[config.mk]
export PLATFORM = asap7
export DESIGN_NAME = adder_result_accumulator_flat
export DESIGN_NICKNAME = d
export VERILOG_FILES = /design/src/rtl/adder_result_accumulator_if.sv /design/src/rtl/adder_result_accumulator.sv /design/src/flat_wrapper.sv
export SDC_FILE = /design/constraint.sdc
export NUM_CORES = 1
export LEC_CHECK = 0
export BUFFER_PORTS_ARGS = -buffer_cell BUFx2_ASAP7_75t_R
export CAP_MARGIN = 20
export CORE_ASPECT_RATIO = 0.9
export CORE_MARGIN = 1
export CORE_UTILIZATION = 45
export CORNER = BC
export DETAILED_ROUTE_END_ITERATION = 10
export GPL_TIMING_DRIVEN = 0
export PLACE_DENSITY_LB_ADDON = 0.3
export RECOVER_POWER = 25
export SYNTH_ARGS = -nofsm -noshare
export SYNTH_HDL_FRONTEND = slang
export SYNTH_SLANG_ARGS = --single-unit
[constraint.sdc]
# times in ps, capacitances in fF
create_clock -name clk -period 580 [get_ports clk]
set_input_delay 116 -clock clk [delete_from_list [all_inputs] [get_ports clk]]
set_output_delay 116 -clock clk [all_outputs]
set_load 1 [all_outputs]
[src/rtl/adder_result_accumulator_if.sv]
// adder_result_accumulator_if
//
// Bundles the input (adder result) and output (frame total) handshakes of
// adder_result_accumulator. ACC_W must match the ACC_W of the accumulator
// instance that the interface is connected to.
//
// Handshake semantics: a transfer happens on the rising clock edge where
// valid and ready are both high. The source must hold valid and its payload
// stable until that edge. The sink's ready does not depend combinationally
// on valid.
//
// Signals:
//   start      : single-cycle frame start request (driver -> accumulator)
//   in_valid   : sum/cout carry a valid adder result (driver -> accumulator)
//   in_ready   : accumulator can take a result this cycle
//   sum, cout  : adder result, {cout,sum} is 0..15
//   out_valid  : frame total available on acc_out
//   out_ready  : downstream takes the frame total
//   acc_out    : frame total modulo 2^ACC_W
//   ovf        : sticky wrap flag for the current frame
//   busy       : frame in progress or waiting to be taken
//   sample_cnt : results accepted in the current frame
//
// Modports:
//   master : the adder/scoreboard side that drives the accumulator
//   slave  : the accumulator itself
interface adder_result_accumulator_if #(
    parameter int ACC_W = 8
);
    logic             start;
    logic             in_valid;
    logic             in_ready;
    logic [2:0]       sum;
    logic             cout;
    logic             out_valid;
    logic             out_ready;
    logic [ACC_W-1:0] acc_out;
    logic             ovf;
    logic             busy;
    logic [7:0]       sample_cnt;

    modport master (
        output start, in_valid, sum, cout, out_ready,
        input  in_ready, out_valid, acc_out, ovf, busy, sample_cnt
    );

    modport slave (
        input  start, in_valid, sum, cout, out_ready,
        output in_ready, out_valid, acc_out, ovf, busy, sample_cnt
    );
endinterface

[src/rtl/adder_result_accumulator.sv]
// adder_result_accumulator
//
// Sums FRAME_LEN results of a 3-bit full adder ({cout,sum}, 0..15) into an
// ACC_W-bit accumulator and offers the frame total on a valid/ready output.
// A wrap of the accumulator during a frame sets a sticky ovf flag that is
// only cleared by the next frame start (or reset).
//
// Parameters:
//   ACC_W     : accumulator width, legal 5..16
//   FRAME_LEN : results per frame, legal 1..255
//
// Ports:
//   clk       : clock, rising edge
//   rst_n     : asynchronous active-low reset
//   bus       : slave side of adder_result_accumulator_if (handshakes,
//               frame total, ovf, busy, sample_cnt)
//   state_dbg : encoded FSM state (0 IDLE, 1 ACCUM, 2 DONE)
module adder_result_accumulator #(
    parameter int ACC_W     = 8,
    parameter int FRAME_LEN = 4
) (
    input  logic                        clk,
    input  logic                        rst_n,
    adder_result_accumulator_if.slave   bus,
    output logic [1:0]                  state_dbg
);

    typedef enum logic [1:0] {
        IDLE  = 2'd0,
        ACCUM = 2'd1,
        DONE  = 2'd2
    } state_t;

    // Count value held by the transfer that completes the frame.
    localparam logic [7:0] LAST_CNT = 8'(FRAME_LEN - 1);

    state_t           state_q, state_d;
    logic [ACC_W-1:0] acc_q;
    logic             ovf_q;
    logic [7:0]       cnt_q;

    logic             xfer;
    logic             last_xfer;
    logic             start_frame;
    logic [ACC_W:0]   add_full;   // one extra bit to catch the carry-out

    // in_ready is decoded from state only, so the transfer term carries no
    // combinational path from in_valid to in_ready.
    assign xfer        = (state_q == ACCUM) && bus.in_valid;
    assign last_xfer   = xfer && (cnt_q == LAST_CNT);
    assign start_frame = (state_q == IDLE) && bus.start;
    assign add_full    = {1'b0, acc_q} + {{(ACC_W - 3){1'b0}}, bus.cout, bus.sum};

    // State register.
    always_ff @(posedge clk or negedge rst_n) begin
        if (!rst_n) begin
            state_q <= IDLE;
        end else begin
            state_q <= state_d;
        end
    end

    // Next state and state-decoded outputs.
    always_comb begin
        state_d       = state_q;
        bus.in_ready  = 1'b0;
        bus.out_valid = 1'b0;
        bus.busy      = 1'b0;
        case (state_q)
            IDLE: begin
                if (bus.start) begin
                    state_d = ACCUM;
                end
            end
            ACCUM: begin
                bus.in_ready = 1'b1;
                bus.busy     = 1'b1;
                if (last_xfer) begin
                    state_d = DONE;
                end
            end
            DONE: begin
                bus.out_valid = 1'b1;
                bus.busy      = 1'b1;
                // start is deliberately not looked at here: leaving DONE
                // always lands in IDLE, even if start is high this cycle.
                if (bus.out_ready) begin
                    state_d = IDLE;
                end
            end
            default: begin
                state_d = IDLE;
            end
        endcase
    end

    // Datapath: cleared by a start in IDLE, updated on each transfer, and
    // otherwise held so the last frame total stays visible in IDLE.
    always_ff @(posedge clk or negedge rst_n) begin
        if (!rst_n) begin
            acc_q <= '0;
            ovf_q <= 1'b0;
            cnt_q <= '0;
        end else if (start_frame) begin
            acc_q <= '0;
            ovf_q <= 1'b0;
            cnt_q <= '0;
        end else if (xfer) begin
            acc_q <= add_full[ACC_W-1:0];
            cnt_q <= cnt_q + 8'd1;
            if (add_full[ACC_W]) begin
                ovf_q <= 1'b1;
            end
        end
    end

    assign bus.acc_out    = acc_q;
    assign bus.ovf        = ovf_q;
    assign bus.sample_cnt = cnt_q;
    assign state_dbg      = state_q;

endmodule

[src/flat_wrapper.sv]
// flat-port wrapper written by rule: the top's interface ports become plain ports
module adder_result_accumulator_flat 
#(
    parameter int ACC_W     = 8,
    parameter int FRAME_LEN = 4
)
  (clk, rst_n, state_dbg, bus_start, bus_in_valid, bus_sum, bus_cout, bus_out_ready, bus_in_ready, bus_out_valid, bus_acc_out, bus_ovf, bus_busy, bus_sample_cnt);
  adder_result_accumulator_if #(.ACC_W(ACC_W)) bus_i ();
  input  logic clk;
  input  logic rst_n;
  output logic [1:0] state_dbg;
  input wire logic [$bits(bus_i.start)-1:0] bus_start;
  input wire logic [$bits(bus_i.in_valid)-1:0] bus_in_valid;
  input wire logic [$bits(bus_i.sum)-1:0] bus_sum;
  input wire logic [$bits(bus_i.cout)-1:0] bus_cout;
  input wire logic [$bits(bus_i.out_ready)-1:0] bus_out_ready;
  output wire logic [$bits(bus_i.in_ready)-1:0] bus_in_ready;
  output wire logic [$bits(bus_i.out_valid)-1:0] bus_out_valid;
  output wire logic [$bits(bus_i.acc_out)-1:0] bus_acc_out;
  output wire logic [$bits(bus_i.ovf)-1:0] bus_ovf;
  output wire logic [$bits(bus_i.busy)-1:0] bus_busy;
  output wire logic [$bits(bus_i.sample_cnt)-1:0] bus_sample_cnt;
  assign bus_i.start = bus_start;
  assign bus_i.in_valid = bus_in_valid;
  assign bus_i.sum = bus_sum;
  assign bus_i.cout = bus_cout;
  assign bus_i.out_ready = bus_out_ready;
  assign bus_in_ready = bus_i.in_ready;
  assign bus_out_valid = bus_i.out_valid;
  assign bus_acc_out = bus_i.acc_out;
  assign bus_ovf = bus_i.ovf;
  assign bus_busy = bus_i.busy;
  assign bus_sample_cnt = bus_i.sample_cnt;
  adder_result_accumulator #(.ACC_W(ACC_W), .FRAME_LEN(FRAME_LEN)) u_core (.clk(clk), .rst_n(rst_n), .bus(bus_i), .state_dbg(state_dbg));
endmodule
==> Yosys cells after proc, flatten, opt, wreduce, memory -nomap -nowiden <==
Cells that the tools add are included.
{ "totals": {"regBits": 19, "input_bits": 9, "out_inout_bits": 22, "wordCells": 35} }
{ "classes": {"add_sub_neg": 2, "n_eq_ne": 6, "n_mux": 14, "n_reduce_logical": 9} }
{ "op_table": {"columns": ["op", "n"], "rows": [
  ["8-bit two-way mux", 4],
  ["8-bit by 4-bit adder with 9-bit output", 1],
  ["8-bit by 1-bit adder with 8-bit output (second input constant)", 1],
  ["8-bit by 2-bit equality test with 1-bit output (second input constant)", 1],
  ["1-bit two-way mux", 6],
  ["2-bit two-way mux", 3],
  ["2-bit one-hot mux with 3 select lines", 1],
  ["2-bit inequality test (second input constant)", 2],
  ["2-bit nonzero test", 2],
  ["1-bit logical AND", 3],
  ["3-bit AND reduction", 1],
  ["2-bit by 1-bit equality test with 1-bit output (second input constant)", 1],
  ["2-bit equality test (second input constant)", 1],
  ["2-bit logical NOT", 1],
  ["2-bit by 1-bit inequality test with 1-bit output (second input constant)", 1],
  ["2-bit AND reduction", 1],
  ["2-bit OR reduction", 1]
]} }

==> Longest topological paths before layout <==
Gate-level depths: netlist (run 1).
{ "logic_depth": {"ltp_word": 5, "depth_mapped": 7, "ltp_nobuf": 7} }

==> Worst setup path before layout (run 1) <==
OpenSTA, ideal clock, no wires.
{ "synth_path": {"kind": "input port to flip-flop", "startpoint": "input port bus_sum[0]", "endpoint": "register u_core.ovf_q, in the netlist u_core.bus.ovf", "setup_ps": 15.3, "t_arrival_ps": 237.9, "required_ps": 564.7, "setup_slack_ps": 326.8, "cell_stages": 6, "path_buffers": 0, "path_cell_list": "AND2x2 FAx1 OA22x2 AO221x1 OR3x1 AOI21x1"} }
{ "synth_between": {"elab_chain_len": 3} }
{ "synth_lines": {"columns": ["element", "line", "source"], "rows": [
  ["start: declaration", "flat_wrapper.sv:14", "input wire logic [$bits(bus_i.sum)-1:0] bus_sum;"],
  ["8-bit by 4-bit adder with 9-bit output", "adder_result_accumulator.sv:52", "assign add_full = {1'b0, acc_q} + {{(ACC_W - 3){1'b0}}, bus.cout, bus.sum};"],
  ["2-bit nonzero test (no source line)", null, null],
  ["2-bit AND reduction (no source line)", null, null],
  ["end signal: assignment", "adder_result_accumulator.sv:102", "ovf_q <= 1'b0;"],
  ["end signal: assignment", "adder_result_accumulator.sv:106", "ovf_q <= 1'b0;"],
  ["end signal: assignment", "adder_result_accumulator.sv:112", "ovf_q <= 1'b1;"],
  ["end: declaration", "adder_result_accumulator.sv:39", "logic ovf_q;"]
]} }
No other way between the ends.
A chain may end at the register's enable or synchronous reset.

==> Worst setup path in the final report (run 1) <==
{ "layout_path": {"startpoint": "register u_core.state_q[0], in the netlist u_core.state_dbg[0]", "endpoint": "output port bus_busy"} }
{ "layout_between": {"elab_chain_len": 3, "word_cells_on_any_way": 4, "classes_between": "eq/ne (2); mux (1); reduce/logical (1)"} }
{ "layout_lines": {"columns": ["element", "line", "source"], "rows": [
  ["start: declaration", "adder_result_accumulator.sv:37", "state_t state_q, state_d;"],
  ["start signal: assignment", "adder_result_accumulator.sv:59", "state_q <= state_d;"],
  ["2-bit equality test or 2-bit by 1-bit equality test with 1-bit output (tied branches)", "adder_result_accumulator.sv:69", "case (state_q)"],
  ["2-bit OR reduction (no source line) (*)", null, null],
  ["1-bit two-way mux (*)", "adder_result_accumulator.sv:69", null],
  ["end: declaration", "flat_wrapper.sv:21", "output wire logic [$bits(bus_i.busy)-1:0] bus_busy;"]
]} }
Every way passes the cells marked *; elsewhere a longest branch is shown, timed or not.

==> results of run 1 <==
power by group through the flow:
stage | sequential [µW] | combinational (µW) | clock [µW]
2_1_floorplan | 79.1 | 94.3 | 0
3_3_place_gp | 81.1 | 123 | 0
3_5_place_dp | 81.6 | 125 | 0
4_1_cts | 80.2 | 125 | 35.3
5_1_grt | 81.5 | 130 | 36.6
6_report | 80.2 | 124 | 34.7
worst max-delay path, stage by stage (launching register included):
cell                     delay [ps]
DFFASRHQNx1_ASAP7_75t_R          54
INVx1_ASAP7_75t_R                19
AND2x2_ASAP7_75t_R               24
OR2x2_ASAP7_75t_R                17
BUFx2_ASAP7_75t_R                13
per-layer routing:
layer,part of all wire,vias to the layer above,wire [µm]
M5,0.058,0,18
M3,0.47,68,147
M7,0,-,0
M4,0.099,21,31
M1,-,480,-
M6,0,0,0
M2,0.37,673,114
flip-flops by register name, indices dropped and copies added (netlist names):
signal / count
u_core.bus.acc_out: 8
u_core.bus.ovf: 1
u_core.bus.sample_cnt: 8
u_core.state_dbg: 2
stage by stage:
step | hold slack, ps | total power (µW) | util
after global routing | 41.33 | 248.3 | 0.6128
after detailed placement | 39.87 | 206.1 | 0.5996
final | 39.90 | 238.8 | 0.6128
after CTS | 40.00 | 240.6 | 0.6128
after global placement | 39.59 | 204.4 | 0.5996
after floorplan | 38.33 | 173.4 | -
how the worst max path moves through the flow:
stage                                  to                            start  slack [ps]
3_3_place_gp   u_core.bus.ovf$_DFFE_PN0P_                       bus_sum[0]         305
5_1_grt                          bus_busy  u_core.state_dbg[0]$_DFFE_PN0P_         295
6_report                         bus_busy  u_core.state_dbg[0]$_DFFE_PN0P_         301
2_1_floorplan  u_core.bus.ovf$_DFFE_PN0P_                       bus_sum[0]         327
3_5_place_dp   u_core.bus.ovf$_DFFE_PN0P_                       bus_sum[0]         303
4_1_cts                          bus_busy  u_core.state_dbg[0]$_DFFE_PN0P_         300
cell type report:
class | instances | area (µm²)
inverter | 27 | 1.196
sequential | 19 | 7.203
tie | 19 | 0.8311
timing repair buffer | 30 | 2.187
multi-input combinational | 71 | 7.800
buffer | 1 | 0.07290
tap | 40 | 1.166
fill | 202 | 13.21
clock buffer | 4 | 0.4520
Yosys cell counts (3+ instances only):
cell / count
AO21x1_ASAP7_75t_R: 7
INVx1_ASAP7_75t_R: 26
OR3x1_ASAP7_75t_R: 5
AND3x1_ASAP7_75t_R: 10
OAI21x1_ASAP7_75t_R: 4
AND2x2_ASAP7_75t_R: 7
OA211x2_ASAP7_75t_R: 3
NAND2x1_ASAP7_75t_R: 3
OA21x2_ASAP7_75t_R: 4
DFFASRHQNx1_ASAP7_75t_R: 19
XNOR2x2_ASAP7_75t_R: 4
cells in the final DEF (no fill, tap or decap), types with 2 or more instances in the layout:
| cell | n |
|---|---|
| OA211x2_ASAP7_75t_R | 3 |
| AO22x1_ASAP7_75t_R | 2 |
| AND2x2_ASAP7_75t_R | 7 |
| NOR2x1_ASAP7_75t_R | 2 |
| OR3x1_ASAP7_75t_R | 5 |
| NAND2x1_ASAP7_75t_R | 3 |
| DFFASRHQNx1_ASAP7_75t_R | 19 |
| AND5x1_ASAP7_75t_R | 2 |
| OR5x1_ASAP7_75t_R | 2 |
| AND3x1_ASAP7_75t_R | 10 |
| OA21x2_ASAP7_75t_R | 4 |
| AO21x1_ASAP7_75t_R | 7 |
| OR2x2_ASAP7_75t_R | 2 |
| TIEHIx1_ASAP7_75t_R | 19 |
| BUFx2_ASAP7_75t_R | 34 |
| XNOR2x2_ASAP7_75t_R | 4 |
| INVx1_ASAP7_75t_R | 26 |
| OAI21x1_ASAP7_75t_R | 4 |
| AO221x1_ASAP7_75t_R | 2 |
logic make-up after synthesis:
logic type      share of synthesized area
simple gates                       0.2234
buf+inv                           0.07775
compound gates                     0.1823
flops                              0.4415
xor+xnor                          0.05987
fa+ha+maj                         0.01251
other cells                      0.002681
==> results.sh, run 1 <==
export IMPL_chipWidth_um=8.346
export IMPL_largest_net_degree_at_the_start_of_global_routing=20
export IMPL_core_area_um2=34.12
export IMPL_timing_critical_path_fanout_max=5
export IMPL_ys_warn_count=1
export IMPL_worstReg2RegStart="u_core.bus.acc_out[0]$_DFFE_PN0P_"
export IMPL_min_period_over_period=0.4812
export IMPL_drt_wl_total_um=312
export IMPL_setup_viol=0
export IMPL_finalNonFillerCells=211
export IMPL_clock_skew_final_ps=3.262
export IMPL_min_to="u_core.bus.ovf$_DFFE_PN0P_"
export IMPL_peakVddDrop_v=0.003336
export IMPL_dp_cells=207
export IMPL_final_nets=182
export IMPL_classification_of_the_worst_setup_path="reg -> out"
export IMPL_cts_num_sinks=19
export IMPL_global_route_overflow_total=0
export IMPL_synth_top_area_frac=0.4415
export IMPL_grtUsageTotal=0.06447
export IMPL_synth_seq_cells=19
export IMPL_route_detailed_wl_per_inst_um=1.479
export IMPL_gr_max_usage_layer="M3"
export IMPL_ys_async_sr_fraction=1.000
export IMPL_route_vias_total=1242
export IMPL_area_delta_synth_final_pct=28.15
export IMPL_cts_repair_timing_setup_buffer_count=0
export IMPL_ys_top_cells_by_area="DFFASRHQNx1_ASAP7_75t_R, INVx1_ASAP7_75t_R, AND3x1_ASAP7_75t_R, XNOR2x2_ASAP7_75t_R, AND2x2_ASAP7_75t_R"
export IMPL_synthDominantAreaCellType="DFFASRHQNx1_ASAP7_75t_R"
export IMPL_globalRoutem4Util=0.02881
export IMPL_tritoncts="built"
export IMPL_regToRegEndpoint="u_core.bus.ovf$_DFFE_PN0P_"
export IMPL_timing_critical_path_from_type="flop"
export IMPL_via_count_of_the_first_global_routing_pass=1190
export IMPL_port_buffers=30
export IMPL_synthCells=119
export IMPL_fp_dieH_um=7.711
export IMPL_drt_iter0_drc=22
export IMPL_initial_core_util=0.4782
export IMPL_gr_usage_m2=0.1292
export IMPL_synthesis_area_um2=16.32
export IMPL_routed_via_density=5.886
export IMPL_final_hold_violation_count=0
export IMPL_cts_hold_bufs=0
export IMPL_run_status="finished, final reports clean"
export IMPL_stdcell_area_um2=20.91
export IMPL_p_per_area_nw_per_um2=11420
export IMPL_clock_tree_root_cell="BUFx2_ASAP7_75t_R"
export IMPL_p_seq_frac=0.336
export IMPL_worst_ep_arrival_time_ps=163
export IMPL_library_cells_used_by_synthesis=32
export IMPL_num_io_pins=31
export IMPL_globalplace_congestion=0.4810
export IMPL_slew_limit_headroom=0.8076
export IMPL_cts_root_to_sink_buffers=2
export IMPL_die_area_um2=64.36
export IMPL_regToRegSetupSlack_ps=373
export IMPL_drt_antenna_violating_nets=0
export IMPL_antenna_cells_inserted=0
export IMPL_r2r_depth=7
export IMPL_period_needed_ps=279.1
export IMPL_hpwlAfterDp_um=248.5
export IMPL_cts_repair_resized=0
export IMPL_std_cell_rows=20
export IMPL_setup_total_negative_slack_ps=0
export IMPL_layout_setup_ws_ps=300.9
export IMPL_synth_area_per_cell_um2=0.1371
export IMPL_clkPwrFrac=0.145
export IMPL_maxCapViolCount=0
export IMPL_clk_transition_reported_paths_ps=26
export IMPL_power_leakage_uw=0.01021
export IMPL_route_detailed_drc=0
export IMPL_worst_setup_path_end_kind="primary output"
export IMPL_required_ps=464
export IMPL_share_of_layout_cells_above_drive_strength_1=0.3567
export IMPL_hold_path_class="reg -> reg"
export IMPL_ys_seq_area_frac=0.4415
export IMPL_share_comb_of_total_power=0.519
export IMPL_place_worst_setup_slack_ps=303.1
export IMPL_timing_fmax_mhz=3583
export IMPL_p_int_uw=149.0
export IMPL_timing_worst_slew_pin_value_ps=61.57
export IMPL_finalMaxSlewViolations=0
export IMPL_rsz0062_at_grt="false"
export IMPL_worstHoldPathCells=1
export IMPL_placed_cell_area_um2=20.46
export IMPL_netSwitchingPower_uw=89.81
export IMPL_clock_latency_late_sink_ps=35
export IMPL_synth_flop_cell="DFFASRHQNx1_ASAP7_75t_R"
export IMPL_m3_grt_util=0.1297
export IMPL_htree_levels=1
export IMPL_grt_pass1_wl_um=519
export IMPL_cts_made_buffers=3
export IMPL_net_switching_fraction_of_the_power=0.3760
export IMPL_drt_first_pass_iters=2
export IMPL_min_from="u_core.bus.ovf$_DFFE_PN0P_"
(Power assumes the default switching activity.)
==> run 2: changes to the inputs <==
--- a/config.mk
+++ b/config.mk
@@ -5,6 +5,7 @@
 export SDC_FILE = /design/constraint.sdc
 export NUM_CORES = 1
 export LEC_CHECK = 0
+export ABC_AREA = 1
 export BUFFER_PORTS_ARGS = -buffer_cell BUFx2_ASAP7_75t_R
 export CAP_MARGIN = 20
 export CORE_ASPECT_RATIO = 0.9
==> constraint.sdc (replaced) <==
# times in ps, capacitances in fF
create_clock -name clk -period 258 [get_ports clk]
set_input_delay 51.6 -clock clk [delete_from_list [all_inputs] [get_ports clk]]
set_output_delay 51.6 -clock clk [all_outputs]
set_load 1 [all_outputs]
==> run 2 against run 1 <==
Sequential power grew 110%. Clock skew shrank 1.1 ps. Design area grew 11%. Utilization shrank 3.2 points. Cell count grew 10%. Worst setup slack lost 260 ps. Register-to-register slack lost 330 ps. Clock power grew 59%. Count of clock-buffer cells in the layout is the same.
==> results.sh, run 2 <==
export IMPL_run_status="finished, final reports clean"
export IMPL_antenna_cells_inserted=0
export IMPL_period_needed_ps=214.9
export IMPL_hold_path_class="in -> async"
export IMPL_ys_top_cells_by_area="DFFASRHQNx1_ASAP7_75t_R, OAI21x1_ASAP7_75t_R, NAND2x1_ASAP7_75t_R, NOR2x1_ASAP7_75t_R, INVx1_ASAP7_75t_R"
export IMPL_fillCellCount=239
export IMPL_wl_m4_um=33
export IMPL_cts_hold_bufs=0
export IMPL_p_per_area_nw_per_um2=24080
export IMPL_synthDominantAreaCellType="DFFASRHQNx1_ASAP7_75t_R"
export IMPL_share_of_layout_cells_above_drive_strength_1=0.3333
export IMPL_setup_viol=0
export IMPL_synthTopCellsByCount="INVx1_ASAP7_75t_R, DFFASRHQNx1_ASAP7_75t_R, NAND2x1_ASAP7_75t_R"
export IMPL_ys_warn_count=1
export IMPL_clock_skew_final_ps=2.194
export IMPL_cts_num_sinks=19
export IMPL_most_common_cell_after_layout_fill_and_taps_aside="BUFx2_ASAP7_75t_R"
export IMPL_synthCells=137
export IMPL_drt_iter0_drc=21
export IMPL_largest_net_degree_at_the_start_of_global_routing=20
export IMPL_hpwlAfterDp_um=271.1
export IMPL_worst_ep_arrival_time_ps=236
export IMPL_num_io_pins=31
export IMPL_synth_flop_cell="DFFASRHQNx1_ASAP7_75t_R"
export IMPL_postLayoutCoreUtil=0.5810
export IMPL_cts_root_to_sink_buffers=2
export IMPL_final_hold_violation_count=0
export IMPL_total_power_uw=556.4
export IMPL_synth_most_common_cell="INVx1_ASAP7_75t_R"
export IMPL_clock_tree_root_cell="BUFx2_ASAP7_75t_R"
export IMPL_slew_limit_headroom=0.8104
export IMPL_globalplace_congestion=0.4735
export IMPL_peakVddDrop_v=0.005610
export IMPL_synth_seq_cells=19
export IMPL_initial_core_util=0.4666
export IMPL_required_ps=280
export IMPL_fp_dieH_um=8.092
export IMPL_drt_antenna_violating_nets=0
export IMPL_timing_fmax_mhz=4653
export IMPL_layout_common_cells="BUFx2_ASAP7_75t_R, INVx1_ASAP7_75t_R, DFFASRHQNx1_ASAP7_75t_R, TIEHIx1_ASAP7_75t_R, NAND2x1_ASAP7_75t_R"
export IMPL_synthesis_area_um2=18.56
export IMPL_power_leakage_uw=0.01137
export IMPL_grt_pass1_wl_um=574
export IMPL_die_area_um2=70.96
export IMPL_clk_transition_reported_paths_ps=24
export IMPL_finalMaxSlewViolations=0
export IMPL_ys_seq_area_frac=0.3881
export IMPL_synth_top_area_frac=0.3881
export IMPL_drt_wl_total_um=333
export IMPL_route_m3_wl_um=166
export IMPL_route_detailed_drc=0
export IMPL_maxCapViolCount=0
export IMPL_timing_critical_path_fanout_max=4
export IMPL_htree_levels=1
export IMPL_setup_total_negative_slack_ps=0
export IMPL_port_buffers=30
export IMPL_grtUsageTotal=0.06202
export IMPL_worst_setup_path_end_kind="flop"
export IMPL_area_delta_synth_final_pct=24.51
export IMPL_min_period_over_period=0.8329
export IMPL_via_count_of_the_first_global_routing_pass=1333
export IMPL_timing_hold_ws_ps=22.54
export IMPL_timing_worst_slew_pin_value_ps=60.68
export IMPL_worst_setup_path_startpoint="u_core.bus.acc_out[0]$_DFFE_PN0P_"
export IMPL_stdcell_area_um2=23.11
export IMPL_cts_made_buffers=3
export IMPL_std_cell_rows=22
export IMPL_placed_cell_area_um2=22.82
export IMPL_rsz0062_at_grt="false"
export IMPL_core_area_um2=39.77
export IMPL_tritoncts="built"
export IMPL_library_cells_used_by_synthesis=31
export IMPL_route_detailed_wl_per_inst_um=1.429
export IMPL_timing_critical_path_from_type="flop"
export IMPL_ys_async_sr_fraction=1.000
export IMPL_routed_via_density=5.618
export IMPL_chipWidth_um=8.769
export IMPL_synth_area_per_cell_um2=0.1355
export IMPL_cts_repair_resized=0
export IMPL_classification_of_the_worst_setup_path="reg -> reg"
export IMPL_global_route_overflow_total=0
export IMPL_cts_repair_timing_setup_buffer_count=0
export IMPL_final_nets=200
export IMPL_drt_first_pass_iters=2
export IMPL_m2_layer_wirelength_in_the_final_routing_um=118
export IMPL_worstReg2RegStart="u_core.bus.acc_out[0]$_DFFE_PN0P_"
export IMPL_route_vias_total=1309
export IMPL_clock_latency_late_sink_ps=34
run 2: final timing paths:
check,end,slack (ps),depth (start not counted)
max,u_core.bus.acc_out[6]$_DFFE_PN0P_,43,11
min,u_core.state_dbg[1]$_DFFE_PN0P_,23,1
max reg2reg,u_core.bus.acc_out[6]$_DFFE_PN0P_,43,11
min reg2reg,u_core.bus.acc_out[1]$_DFFE_PN0P_,38,1
max in group asynchronous,u_core.bus.acc_out[1]$_DFFE_PN0P_,223,1
min in group clk,u_core.state_dbg[1]$_DFFE_PN0P_,30,3
run 2: layout make-up:
class | count | area (µm²) | share of cell area
Timing Repair Buffer | 30 | 2.187 | 0.09464
Sequential cell | 19 | 7.203 | 0.3117
Inverter | 27 | 1.385 | 0.05994
Buffer | 2 | 0.1458 | 0.006309
Tap cell | 44 | 1.283 | 0.05552
Clock buffer | 4 | 0.2916 | 0.01262
Multi-Input combinational cell | 88 | 9.783 | 0.4233
Tie cell | 19 | 0.8311 | 0.03596
run 2: routing by layer:
layer | vias up | GRT usage | part of all wire
M7 | - | 0 | 0
M6 | 0 | 0 | 0
M5 | 0 | 0.01812 | 0.045
M4 | 22 | 0.03067 | 0.099
M3 | 63 | 0.1278 | 0.50
M2 | 709 | 0.1259 | 0.35
M1 | 515 | - | -
run 2: cell families (layout without fill, tap and decap cells):
family	after synthesis	after routing	share of synthesized area
compound gates	29	29	0.1807
fa+ha+maj	1	1	0.01100
flops	19	19	0.3881
other cells	1	19	0.002357
buf+inv	29	63	0.08248
simple gates	56	56	0.3181
xor+xnor	2	2	0.01728
run 2: through the flow:
step                worst slack (ps)  cells
floorplan                      56.83    155
global placement               35.07    229
detailed placement             33.65    229
CTS                            43.16    233
global route                   31.86    233
finish                         43.11    233
run 2: worst max-delay path, cell delays in order, from the launching register on:
cell and delay (ps):
DFFASRHQNx1_ASAP7_75t_R 42, INVx1_ASAP7_75t_R 13, NAND2x1_ASAP7_75t_R 10, INVx1_ASAP7_75t_R 14, FAx1_ASAP7_75t_R 15, INVx1_ASAP7_75t_R 18, OAI21x1_ASAP7_75t_R 14, AOI21x1_ASAP7_75t_R 25
NAND2x2_ASAP7_75t_R 14, NOR2x1_ASAP7_75t_R 16, NOR2x1_ASAP7_75t_R 11, NOR2x1_ASAP7_75t_R 9
run 2: power by group:
part | internal [µW] | leakage, µW | switching (µW)
sequential | 135 | 0.00204 | 33.6
combinational | 140 | 0.00916 | 193
clock | 20.8 | 0.000174 | 34.5
==> run 3: changes to the inputs <==
==> constraint.sdc (replaced) <==
# times in ps, capacitances in fF
create_clock -name clk -period 210 [get_ports clk]
set_input_delay 42 -clock clk [delete_from_list [all_inputs] [get_ports clk]]
set_output_delay 42 -clock clk [all_outputs]
set_load 1 [all_outputs]
==> run 3 against run 2 <==
Clock power is 23% higher. Clock skew is 0.091 ps higher. Sequential share of layout area is 0.33 points lower. Count of clock-buffer cells in the layout is the same. Wire length grew 0.90%. Global-route usage about the same. Worst hold slack got worse by 9.7 ps. Design area grew 1.1%. Power up 26%. Largest power group unchanged.
==> results.sh, run 3 (same netlist as run 2, synthesis figures left out) <==
export IMPL_classification_of_the_worst_setup_path="reg -> out"
export IMPL_global_route_overflow_total=0
export IMPL_wl_m4_um=34
export IMPL_drt_antenna_violating_nets=0
export IMPL_std_cell_rows=22
export IMPL_grt_pass1_wl_um=575
export IMPL_final_hold_violation_count=0
export IMPL_port_buffers=30
export IMPL_globalplace_congestion=0.4735
export IMPL_r2r_depth=11
export IMPL_postLayoutCoreUtil=0.5872
export IMPL_layout_setup_ws_ps=10.19
export IMPL_total_power_uw=698.4
export IMPL_min_period_over_period=0.9515
export IMPL_run_status="finished, final reports clean"
export IMPL_clock_latency_late_sink_ps=34
export IMPL_fillCellCount=237
export IMPL_peakVddDrop_v=0.006954
export IMPL_timing_fmax_mhz=5005
export IMPL_cts_num_sinks=19
export IMPL_antenna_cells_inserted=0
export IMPL_p_seq_frac=0.296
export IMPL_maxCapViolCount=0
export IMPL_fp_dieH_um=8.092
export IMPL_initial_core_util=0.4666
export IMPL_hpwlAfterDp_um=271.1
export IMPL_route_detailed_drc=0
export IMPL_cts_root_to_sink_buffers=2
export IMPL_area_delta_synth_final_pct=25.85
export IMPL_net_switching_fraction_of_the_power=0.4637
export IMPL_netSwitchingPower_uw=323.8
export IMPL_worst_setup_path_startpoint="u_core.state_dbg[1]$_DFFE_PN0P_"
export IMPL_setup_total_negative_slack_ps=0
export IMPL_regToRegSetupSlack_ps=11
export IMPL_cts_made_buffers=3
export IMPL_most_common_cell_after_layout_fill_and_taps_aside="BUFx2_ASAP7_75t_R"
export IMPL_dp_cells=229
export IMPL_die_area_um2=70.96
export IMPL_share_comb_of_total_power=0.606
export IMPL_route_detailed_wl_per_inst_um=1.430
export IMPL_worst_ep_arrival_time_ps=158
export IMPL_clk_transition_reported_paths_ps=24
export IMPL_power_leakage_uw=0.01159
export IMPL_finalMaxSlewViolations=0
export IMPL_slew_limit_headroom=0.8107
export IMPL_route_m3_wl_um=168
export IMPL_chipWidth_um=8.769
export IMPL_drt_first_pass_iters=3
export IMPL_final_nets=202
export IMPL_route_top_layer_used="M5"
export IMPL_num_io_pins=31
export IMPL_required_ps=168
export IMPL_route_vias_total=1326
export IMPL_p_int_uw=374.6
export IMPL_tritoncts="built"
export IMPL_hold_path_class="in -> async"
export IMPL_finalNonFillerCells=235
export IMPL_m2_layer_wirelength_in_the_final_routing_um=118
export IMPL_largest_net_degree_at_the_start_of_global_routing=20
export IMPL_share_of_layout_cells_above_drive_strength_1=0.3455
export IMPL_clkPwrFrac=0.097
export IMPL_regToRegEndpoint="u_core.bus.acc_out[6]$_DFFE_PN0P_"
export IMPL_layout_common_cells="BUFx2_ASAP7_75t_R, INVx1_ASAP7_75t_R, DFFASRHQNx1_ASAP7_75t_R, TIEHIx1_ASAP7_75t_R, NAND2x1_ASAP7_75t_R"
export IMPL_rsz0062_at_grt="false"
export IMPL_via_count_of_the_first_global_routing_pass=1342
export IMPL_core_area_um2=39.77
export IMPL_clock_tree_root_cell="BUFx2_ASAP7_75t_R"
export IMPL_timing_worst_slew_pin_value_ps=60.57
export IMPL_timing_critical_path_from_type="flop"
export IMPL_worstReg2RegStart="u_core.bus.acc_out[0]$_DFFE_PN0P_"
export IMPL_clock_skew_final_ps=2.285
export IMPL_htree_levels=1
export IMPL_period_needed_ps=199.8
export IMPL_worst_setup_path_end_kind="primary output"
export IMPL_drt_iter0_drc=10
export IMPL_grtUsageTotal=0.06212
export IMPL_timing_critical_path_fanout_max=6
export IMPL_routed_via_density=5.643
export IMPL_place_worst_setup_slack_ps=-4.746
export IMPL_setup_viol=0
export IMPL_p_per_area_nw_per_um2=29900
export IMPL_drt_wl_total_um=336
==> run 3: power by group through the flow <==
stage               Sequential (µW)  Clock (µW)  Combinational [µW]
global placement                210           0                 406
finish                          207        68.0                 423
detailed placement              211           0                 412
global route                    210        72.8                 445
floorplan                       207           0                 323
CTS                             207        69.4                 422
==> run 3: repair_timing <==
action / in CTS / in global routing
setup buffers: 1 / 1
setup endpoints to repair: 1 / 2
endpoints found under the hold margin: 0 / 0
pin swaps: 1 / 1
hold buffers: 0 / 0
gates resized for setup: 0 / 1
==> run 3: area by class of cell <==
type / count / area [µm²] / share of cell area
Tie cell: 19 / 0.8311 / 0.03558
Inverter: 27 / 1.400 / 0.05992
Sequential cell: 19 / 7.203 / 0.3084
Multi-Input combinational cell: 88 / 9.783 / 0.4189
Tap cell: 44 / 1.283 / 0.05493
Clock buffer: 4 / 0.2916 / 0.01248
Buffer: 2 / 0.1458 / 0.006242
Timing Repair Buffer: 32 / 2.420 / 0.1036
==> run 3: per-stage QoR <==
step	hold slack (ps)	cell area, µm²
finish	12.82	23.36
global route	12.40	23.36
CTS	13.12	23.26
detailed placement	37.95	22.82
global placement	37.32	22.82
floorplan	25.10	19.35
==> run 3: worst max-delay path by stage <==
stage	cells past startpoint	endpoint	slack, ps
finish	4	bus_busy	10
global route	11	u_core.bus.acc_out[6]$_DFFE_PN0P_	2
CTS	11	u_core.bus.acc_out[6]$_DFFE_PN0P_	4
detailed placement	11	u_core.bus.acc_out[6]$_DFFE_PN0P_	-5
global placement	11	u_core.bus.acc_out[6]$_DFFE_PN0P_	-3
floorplan	11	u_core.bus.acc_out[6]$_DFFE_PN0P_	9
==> run 3: per-layer routing <==
layer,vias to the layer above,global-route usage
M1,519,-
M2,719,0.1254
M3,68,0.1287
M4,20,0.03067
M5,0,0.01812
M6,0,0
M7,-,0
==> run 3: worst max-delay path: stages, from the launching register on <==
cell	delay (ps)
DFFASRHQNx1_ASAP7_75t_R	64
INVx5_ASAP7_75t_R	11
NOR2x2_ASAP7_75t_R	14
OR2x2_ASAP7_75t_R	20
BUFx2_ASAP7_75t_R	13
